**src/rtl/alarm_countdown.sv**
```systemverilog
// rtl/alarm_countdown.sv - mm:ss BCD countdown with ring, acknowledge, timeout and optional snooze (SNOOZE_EN)
module alarm_countdown #(
    parameter int TICKS_PER_SEC    = 100_000_000,
    parameter int RING_TIMEOUT_SEC = 30,
    parameter int SNOOZE_SEC       = 10
) (
    input  logic        clk,
    input  logic        resetn,
    input  logic        start,
    input  logic [15:0] alarm_in,
    input  logic        push_c,
    input  logic        push_u,
    output logic [15:0] time_bcd,
    output logic        running,
    output logic        ringing,
    output logic        ring_led,
    output logic        done,
    output logic        missed
);

    typedef enum logic [1:0] {
        S_IDLE = 2'd0,
        S_RUN  = 2'd1,
        S_RING = 2'd2,
        S_DONE = 2'd3
    } state_t;

    localparam int             PW         = $clog2(TICKS_PER_SEC);
    localparam logic [PW-1:0]  PRESC_LAST = PW'(TICKS_PER_SEC - 1);
    localparam logic [PW-1:0]  PRESC_ONE  = PW'(1);
    localparam logic [7:0]     RING_LAST  = 8'(RING_TIMEOUT_SEC);

`ifdef SNOOZE_EN
    localparam logic [15:0] SNOOZE_BCD = {8'h00, 4'(SNOOZE_SEC / 10), 4'(SNOOZE_SEC % 10)};
`else
    logic unused_snooze;
    assign unused_snooze = push_u ^ (SNOOZE_SEC == 0);
`endif

    state_t        state_q, state_d;
    logic          start_q;
    logic [15:0]   time_q, time_d;
    logic [PW-1:0] presc_q, presc_d;
    logic          paused_q, paused_d;
    logic [7:0]    ring_cnt_q, ring_cnt_d;
    logic          ring_led_q, ring_led_d;
    logic          missed_q, missed_d;
    logic          running_q, ringing_q, done_q;

    logic          start_edge;
    logic          presc_tc;
    logic [15:0]   time_dec;

    // Subtract one second from an mm:ss BCD value; minutes borrow 0->9, seconds tens borrow 0->5.
    function automatic logic [15:0] bcd_dec(input logic [15:0] t);
        logic [3:0] m10, m1, s10, s1;
        {m10, m1, s10, s1} = t;
        if (s1 != 4'd0) begin
            s1 = s1 - 4'd1;
        end else begin
            s1 = 4'd9;
            if (s10 != 4'd0) begin
                s10 = s10 - 4'd1;
            end else begin
                s10 = 4'd5;
                if (m1 != 4'd0) begin
                    m1 = m1 - 4'd1;
                end else begin
                    m1  = 4'd9;
                    m10 = m10 - 4'd1;
                end
            end
        end
        return {m10, m1, s10, s1};
    endfunction

    assign start_edge = start & ~start_q;
    assign presc_tc   = (presc_q == PRESC_LAST);
    assign time_dec   = bcd_dec(time_q);

    // State and datapath registers; outputs are registered from the next-state values.
    always_ff @(posedge clk) begin
        if (!resetn) begin
            state_q    <= S_IDLE;
            start_q    <= 1'b0;
            time_q     <= 16'h0000;
            presc_q    <= '0;
            paused_q   <= 1'b0;
            ring_cnt_q <= 8'd0;
            ring_led_q <= 1'b0;
            missed_q   <= 1'b0;
            running_q  <= 1'b0;
            ringing_q  <= 1'b0;
            done_q     <= 1'b0;
        end else begin
            state_q    <= state_d;
            start_q    <= start;
            time_q     <= time_d;
            presc_q    <= presc_d;
            paused_q   <= paused_d;
            ring_cnt_q <= ring_cnt_d;
            ring_led_q <= ring_led_d;
            missed_q   <= missed_d;
            running_q  <= (state_d == S_RUN) && !paused_d;
            ringing_q  <= (state_d == S_RING);
            done_q     <= (state_d == S_DONE);
        end
    end

    // Next-state logic: load on start edge, count down in RUN, ring until acknowledge or timeout.
    always_comb begin
        state_d    = state_q;
        time_d     = time_q;
        presc_d    = presc_q;
        paused_d   = paused_q;
        ring_cnt_d = ring_cnt_q;
        ring_led_d = ring_led_q;
        missed_d   = missed_q;

        case (state_q)
            S_IDLE, S_DONE: begin
                ring_led_d = 1'b0;
                if (start_edge) begin
                    time_d     = alarm_in;
                    presc_d    = '0;
                    paused_d   = 1'b0;
                    missed_d   = 1'b0;
                    ring_cnt_d = 8'd0;
                    ring_led_d = 1'b0;
                    state_d    = (alarm_in == 16'h0000) ? S_RING : S_RUN;
                end
            end

            S_RUN: begin
                if (push_c) begin
                    paused_d = ~paused_q;
                end
                if (!paused_q) begin
                    if (presc_tc) begin
                        presc_d = '0;
                        time_d  = time_dec;
                        if (time_dec == 16'h0000) begin
                            state_d    = S_RING;
                            ring_cnt_d = 8'd0;
                            ring_led_d = 1'b0;
                            paused_d   = 1'b0;
                        end
                    end else begin
                        presc_d = presc_q + PRESC_ONE;
                    end
                end
            end

            S_RING: begin
                if (presc_tc) begin
                    presc_d    = '0;
                    ring_led_d = ~ring_led_q;
                    ring_cnt_d = ring_cnt_q + 8'd1;
                    if ((ring_cnt_q + 8'd1) == RING_LAST) begin
                        state_d    = S_DONE;
                        missed_d   = 1'b1;
                        ring_led_d = 1'b0;
                    end
                end else begin
                    presc_d = presc_q + PRESC_ONE;
                end
`ifdef SNOOZE_EN
                if (push_u) begin
                    state_d    = S_RUN;
                    time_d     = SNOOZE_BCD;
                    presc_d    = '0;
                    ring_cnt_d = 8'd0;
                    ring_led_d = 1'b0;
                    paused_d   = 1'b0;
                    missed_d   = 1'b0;
                end
`endif
                // Acknowledge has priority over both timeout and snooze.
                if (push_c) begin
                    state_d    = S_DONE;
                    missed_d   = 1'b0;
                    ring_led_d = 1'b0;
                    time_d     = time_q;
                end
            end

            default: begin
                state_d = S_IDLE;
            end
        endcase
    end

    assign time_bcd = time_q;
    assign running  = running_q;
    assign ringing  = ringing_q;
    assign ring_led = ring_led_q;
    assign done     = done_q;
    assign missed   = missed_q;

endmodule

```
**config.mk**
```make
export PLATFORM = ihp-sg13g2
export DESIGN_NAME = alarm_countdown
export DESIGN_NICKNAME = d
export VERILOG_FILES = /design/src/rtl/alarm_countdown.sv
export SDC_FILE = /design/constraint.sdc
export NUM_CORES = 1
export LEC_CHECK = 0
export ABC_CLOCK_PERIOD_IN_PS = 1370
export BUFFER_PORTS_ARGS = -buffer_cell sg13g2_buf_2
export CAP_MARGIN = 30
export CORE_ASPECT_RATIO = 1.4
export CORE_MARGIN = 20
export CORE_UTILIZATION = 54
export DETAILED_ROUTE_END_ITERATION = 8
export PLACE_DENSITY_LB_ADDON = 0.05
export SYNTH_ARGS = -nofsm -noshare
export SYNTH_HDL_FRONTEND = slang
export SYNTH_SLANG_ARGS = --single-unit
export TNS_END_PERCENT = 10
```
**constraint.sdc**
```tcl
create_clock -name clk -period 1.37 [get_ports clk]
set_input_delay 0.137 -clock clk [delete_from_list [all_inputs] [get_ports clk]]
set_output_delay 0.137 -clock clk [all_outputs]
set_load 0.02 [all_outputs]
```
### Word level (Yosys, flattened, before mapping)

Index checks and enable logic that the tools add are counted.

* ROM bits: 0
* word-level logic and storage cells: 102
* input bits: 21
* memories kept: 0
* register bits: 60
* latch bits: 0
* output and inout port bits: 21
* RAM bits: 0

* bitwise gates (word level): 5
* $lt $le $gt $ge: 0
* mux-type cells: 50
* multipliers: 0
* $add $sub $neg: 6
* divide/modulo/power cells: 0
* reduce and logical (&&, ||, !) cells: 15
* equality and inequality tests: 15
* shifts and indexed selects: 0

Operator list (count)
* 27-bit 2-to-1 mux: 3
* 27-bit case mux with 3 select lines: 1
* 16-bit 2-to-1 mux: 3
* 8-bit 2-to-1 mux: 5
* 4-bit 2-to-1 mux: 9
* 16-bit logical NOT: 2
* 16-bit case mux with 2 select lines: 1
* 27-bit by 1-bit adder with 27-bit output (second input constant): 1
* 27-bit equality test (second input constant): 1
* 8-bit case mux with 3 select lines: 1
* 2-bit 2-to-1 mux: 8
* 4-bit by 1-bit subtractor with 4-bit output (second input constant): 4
* 1-bit 2-to-1 mux: 15
* 4-bit AND reduction: 3
* 4-bit nonzero test: 3
* 2-bit inequality test (second input constant): 5
* 8-bit by 1-bit adder with 8-bit output (second input constant): 1
* 2-bit equality test (second input constant): 4
* 8-bit by 5-bit equality test with 1-bit output (second input constant): 1
* 3-bit inequality test (second input constant): 2
* 2-bit case mux with 3 select lines: 1
* 5-bit AND reduction: 1
* 2-bit by 1-bit equality test with 1-bit output (second input constant): 2
* 1-bit inverter: 4
* other kinds (9): 10

### Longest topological paths before layout

* depth in word-level cells: 11
* depth in mapped cells: 10
* depth with buffers taken out: 6

### Worst setup path before layout

Ideal clock, no wire load.

* path type: flip-flop to flip-flop
* from: register presc_q[0]
* to: register ring_cnt_q[2]
* setup slack: 43 ps
* stages on the path, launching flop included: 9
* buffers on the path: 3
* clock period less this slack: 1327 ps
* required time: 1252 ps
* library setup time: 118 ps
* arrival: 1209 ps
* path through: dfrbpq_1 > buf_8 > nand4_1 > buf_4 > or4_1 > nor3_2 > buf_8 > nand4_1 > mux2_1

* cells in the longest elaborated chain, start to end: 3
* elaborated cells on any way between the ends: 4
* those cells by class: eq/ne: 3; reduce/logical: 1

RTL lines
* start: declaration: line 43 `logic [PW-1:0] presc_q, presc_d;`
* start signal: assignment: line 99 `presc_q <= presc_d;`
* 27-bit equality test (*): line 78 `assign presc_tc = (presc_q == PRESC_LAST);`
* 2-bit inequality test (no line)
* 5-bit AND reduction (no line) (*)
* end signal: assignment: line 101 `ring_cnt_q <= ring_cnt_d;`
* end: declaration: line 45 `logic [7:0] ring_cnt_q, ring_cnt_d;`

Mark *: on every way between the ends. The rest lies on a longest branch, timed or not.
A chain may end at the register's enable or synchronous reset.

### Worst setup path in the final report

* from: register presc_q[3]
* to: register presc_q[26]

* cells in the longest elaborated chain, start to end: 4
* elaborated cells on any way between the ends: 5
* those cells by class: add/sub: 1; eq/ne: 1; mux: 3

RTL lines
* 27-bit by 1-bit adder with 27-bit output or 27-bit equality test (tied branches): line 149, 165, 78
* 27-bit 2-to-1 mux (*): line 139, 155
* 27-bit 2-to-1 mux: line 138 `if (!paused_q) begin`
* 27-bit case mux with 3 select lines (*): line 120 `case (state_q)`

Mark *: on every way between the ends. The rest lies on a longest branch, timed or not. The select of a mux whose other input is x is not followed.

==> parameters.txt <==
Parameter                              Value

Floorplanning
  Starting utilization of the core area ... 56.3%
  I/O pin count ... 42
  Placeable Area ... 12200 um^2
  Row Count ... 34
  Vertical extent of the die ... 174 um
  Tap cell count ... 0
  DIE WIDTH ... 135 um
  Total die area ... 23500 um^2

Worst setup path
  Worst reg-to-reg setup slack ... -0.09 ns
  Largest fanout of any net on the critical path ... 5
  Crit path from ... presc_q[3]
  Endpoint of the worst-slack reg-to-reg timing path ... presc_q[26]
  Endpoint type of the worst setup path ... flop
  Series of cell instances along the critical path ... nand4_1 > buf_4 > buf_8 > nor4_2 > buf_2 > buf_1 > buf_1 > and4_1 > nor3_1 > o21ai_1 > a21oi_1
  FF-to-FF path depth ... 11
  Launch instance of the worst register-to-register path ... presc_q[3]
  Top cell by count, worst path ... buf_1
  Buf+Inv Stages, Crit Path ... 5
  Cell with the biggest individual delay on the critical path ... dfrbpq_1
  Endpoint arrival time on the critical path ... 1.67 ns
  Startpoint kind of the worst setup timing path ... flop
  Required time of the worst setup path ... 1.57 ns
  Cell class contributing the biggest share of worst-path delay ... simple AND/OR/NAND/NOR gates
  Category of the critical setup timing path ... reg2reg
  Highest cell delay on the worst timing path ... 0.18 ns

STA
  Time the worst path needs with I/O delays and setup ... 1.46 ns
  Post-route clock period utilization ... 107%
  Clock skew ... 0.00808 ns
  Max-fanout violation count ... 1
  Setup repair after global routing missed its margin ... true
  Final max-slew violation count ... 0
  Worst setup margin ... -0.0940 ns
  Slew HR ... 89.8%
  Peak clock frequency supported by timing ... 683 MHz
  Worst-Margin Slew ... 0.256 ns
  Number of hold violations in the final report ... 0
  Setup violation total in the final timing report ... 32

GRT
  Initial antenna violation count ... 0
  Residual overflow from global routing ... 0
  Maximum number of pins on one net before global-route repair ... 17
  Vias in the first global route ... 3729
  Wire length of the first global-routing pass ... 24.0 mm
  Global router's overall resource usage ... 9.15%

Hold path
  Kind of path behind the tightest hold check ... in2reg
  Startpoint of the worst hold path ... resetn
  Destination of the worst hold path ... time_bcd[3]
  Number of cells on the worst hold path ... 3

Drt
  Post-Route WL ... 15.2 mm
  Number of design rule violations left after detail routing ... 0
  Antenna viol nets, final ... 0
  Overall via count from detail_route ... 4028
  Detailed Route Iter0 Violations ... 267
  Post-DR vias/cell ... 5.96
  Initial DRT Pass Iterations ... 4
  Routed length per instance ... 22.5 um

Flow run
  Number of max-cap violations ... 0

Pwr
  Switching power of the nets ... 2040 uW
  Clk pwr share ... 21.5%
  Internal Power ... 4460 uW
  Proportion of power drawn by flip-flops and latches ... 43.0%
  Power per Cell Area ... 734 nW/um^2
  Static leakage ... 0.253 uW
  Fraction of power spent switching nets ... 31.4%
  Logic pwr share ... 35.6%
  Worst supply voltage drop on vdd ... 10000 uV

Synth
  Syn Inst Count ... 468
  Distinct cell type count after synthesis ... 36
  Fraction of the yosys area taken by sequential cells ... 42.8%
  Cell type contributing the most total cell area after synthesis ... dfrbpq_1
  Synthesis warning total ... 1
  Total of flip-flops plus latches after synthesis ... 60
  Most used DFF post-synth ... dfrbpq_1
  Cells taking the most area after synthesis ... dfrbpq_1, a21oi_1, nor2_1, o21ai_1, nand2_1
  Synth Area per Inst ... 14.7 um^2
  Share of Yosys cell area claimed by the top area cell type ... 42.8%
  Area of the mapped netlist ... 6870 um^2

Clock tree
  Clock buffer depth ... 2
  Insertion delay of the later-clocked pin in the worst-skew pair ... 0.33 ns
  Number of buffers added by the clock tree synthesis step ... 17
  Clock root cell ... buf_4
  Sinks on the clock net ... 60
  Maximum level of the CTS H-tree ... 4
  CTS tree ... done
  Clock edge transition at the registers on the reported setup and hold paths ... 0.03 ns

Placement
  Number of instances in the placed design ... 637
  Count of input and output buffers ... 40
  Gpl congestion ... 0.532
  Cell area after placement ... 8170 um^2
  Placed wire-length estimate after detailed placement ... 11.7 mm

Layout
  Area added between synthesis and finish ... 28.8%
  Final antenna diode count ... 0
  Final-stage net count ... 695
  Layout Cell Area excl Fill ... 8850 um^2
  Share of final-layout standard cells stronger than drive strength 1 ... 16.7%
  Count of fill cells added during filler insertion ... 606
  Non-filler instance count after layout ... 676

Status
  Outcome ... finished, violations left
  Violated checks ... max-fanout violations, negative setup slack
-- power groups by stage --
stage	Sequential [uW]	Clock (uW)	Combinational (uW)
6_report	2790	1400	2310
5_1_grt	2820	1510	2530
4_1_cts	2790	1420	2270
3_5_place_dp	2810	0	2230
3_3_place_gp	2810	0	2190
2_1_floorplan	2860	0	1450
-- cell usage after synthesis (6+ instances only) --
cell and number:
nor2b_1 7, and2_1 17, nand4_1 20, nor2_1 49, and4_1 7, nand3_1 22, and3_1 13, xor2_1 14
mux2_1 7, dfrbpq_1 60, nor4_1 11, nor3_1 27, buf_2 6, nand2_1 39, a22oi_1 6, inv_1 17
o21ai_1 39, buf_1 20, a21oi_1 44
-- flip-flops by register name, summed over array words and instances, names as in the netlist --
name / cells
presc_q: 27
time_bcd: 16
ring_cnt_q: 8
state_q: 2
done: 1
missed: 1
paused_q: 1
ring_led: 1
ringing: 1
running: 1
start_q: 1
-- area by class of cell --
| class | count | area, um^2 | share of cell area (%) |
|---|---|---|---|
| tie | 60 | 435 | 4.92 |
| multi-input combinational | 358 | 3580 | 40.4 |
| clock buffer | 17 | 392 | 4.43 |
| sequential | 60 | 2940 | 33.3 |
| clock inverter | 4 | 21.8 | 0.246 |
| timing repair buffer | 160 | 1390 | 15.7 |
| inverter | 17 | 92.5 | 1.05 |
-- worst max-delay path by stage --
stage / slack [ns] / depth (start not counted) / to
after detailed placement: -0.06 / 8 / running
after global routing: -0.19 / 10 / presc_q[26]
after global placement: -0.06 / 9 / time_bcd[12]
after floorplan: 0.04 / 8 / ring_cnt_q[2]
after CTS: -0.05 / 8 / running
final: -0.09 / 11 / presc_q[26]
-- logic make-up (layout without fill, tap and decap cells) --
family / count (synthesis) / after routing / synth area share (%)
and+or+nand+nor: 237 / 237 / 32.2
AOI/OAI and AO/OA: 99 / 99 / 13.9
DFF: 60 / 60 / 42.8
buffers and inverters: 49 / 198 / 6.04
xor gates and xnor gates: 15 / 15 / 3.17
muxes: 7 / 7 / 1.85
other: 1 / 60 / 0.106
-- worst reg2reg max path, stage by stage (launching register included) --
cell and delay (ns):
dfrbpq_1 0.18, nand4_1 0.15, buf_4 0.13, buf_8 0.08
nor4_2 0.13, buf_2 0.13, buf_1 0.08, buf_1 0.07
and4_1 0.17, nor3_1 0.04, o21ai_1 0.10, a21oi_1 0.08
-- layer usage --
metal   global-route usage (%)  vias up  routed length (um)
Metal3                    11.3      169                5340
Metal5                       0        -                  15
Metal4                   0.136        2                 992
Metal2                    26.8     1804                8840
Metal1                       -     2053                   -
-- layout by cell type (no fill, tap or decap), drive strengths merged --
cell type and count:
inv 21, xnor2 1, nor4 13, nand2 39
nand4 20, o21ai 39, xor2 14, and2 17
tiehi 60, dlygate4sd3 2, mux2 7, nor2b 8
and3 14, nand3 22, nand3b 4, a22oi 6
or2 5, or3 1, a21oi 47, dfrbpq 60
a21o 5, nor2 51, and4 7, a221oi 2
buf 175, nor3 30, or4 1, nand2b 5
-- stage by stage --
stage	util, %	hold slack [ns]	setup TNS (ns)	power, uW	worst slack [ns]
after floorplan	-	0.224	0	4300	0.0429
after global placement	66.9	0.288	-0.613	4990	-0.0569
after detailed placement	66.9	0.297	-0.773	5050	-0.0621
after CTS	71.3	0.0428	-0.480	6480	-0.0513
after global routing	72.5	0.0467	-5.69	6860	-0.194
final	72.5	0.0486	-1.49	6500	-0.0940
-- what timing repair did --
| action | CTS | global route |
|---|---|---|
| endpoints found under the setup margin | 35 | 50 |
| resized for setup | 11 | 19 |
| pin swaps | 16 | 26 |
| endpoints found under the hold margin | 2 | 0 |
| hold buffers | 2 | 0 |
| setup buffers | 8 | 9 |
Power figures use the tool's default switching activity.
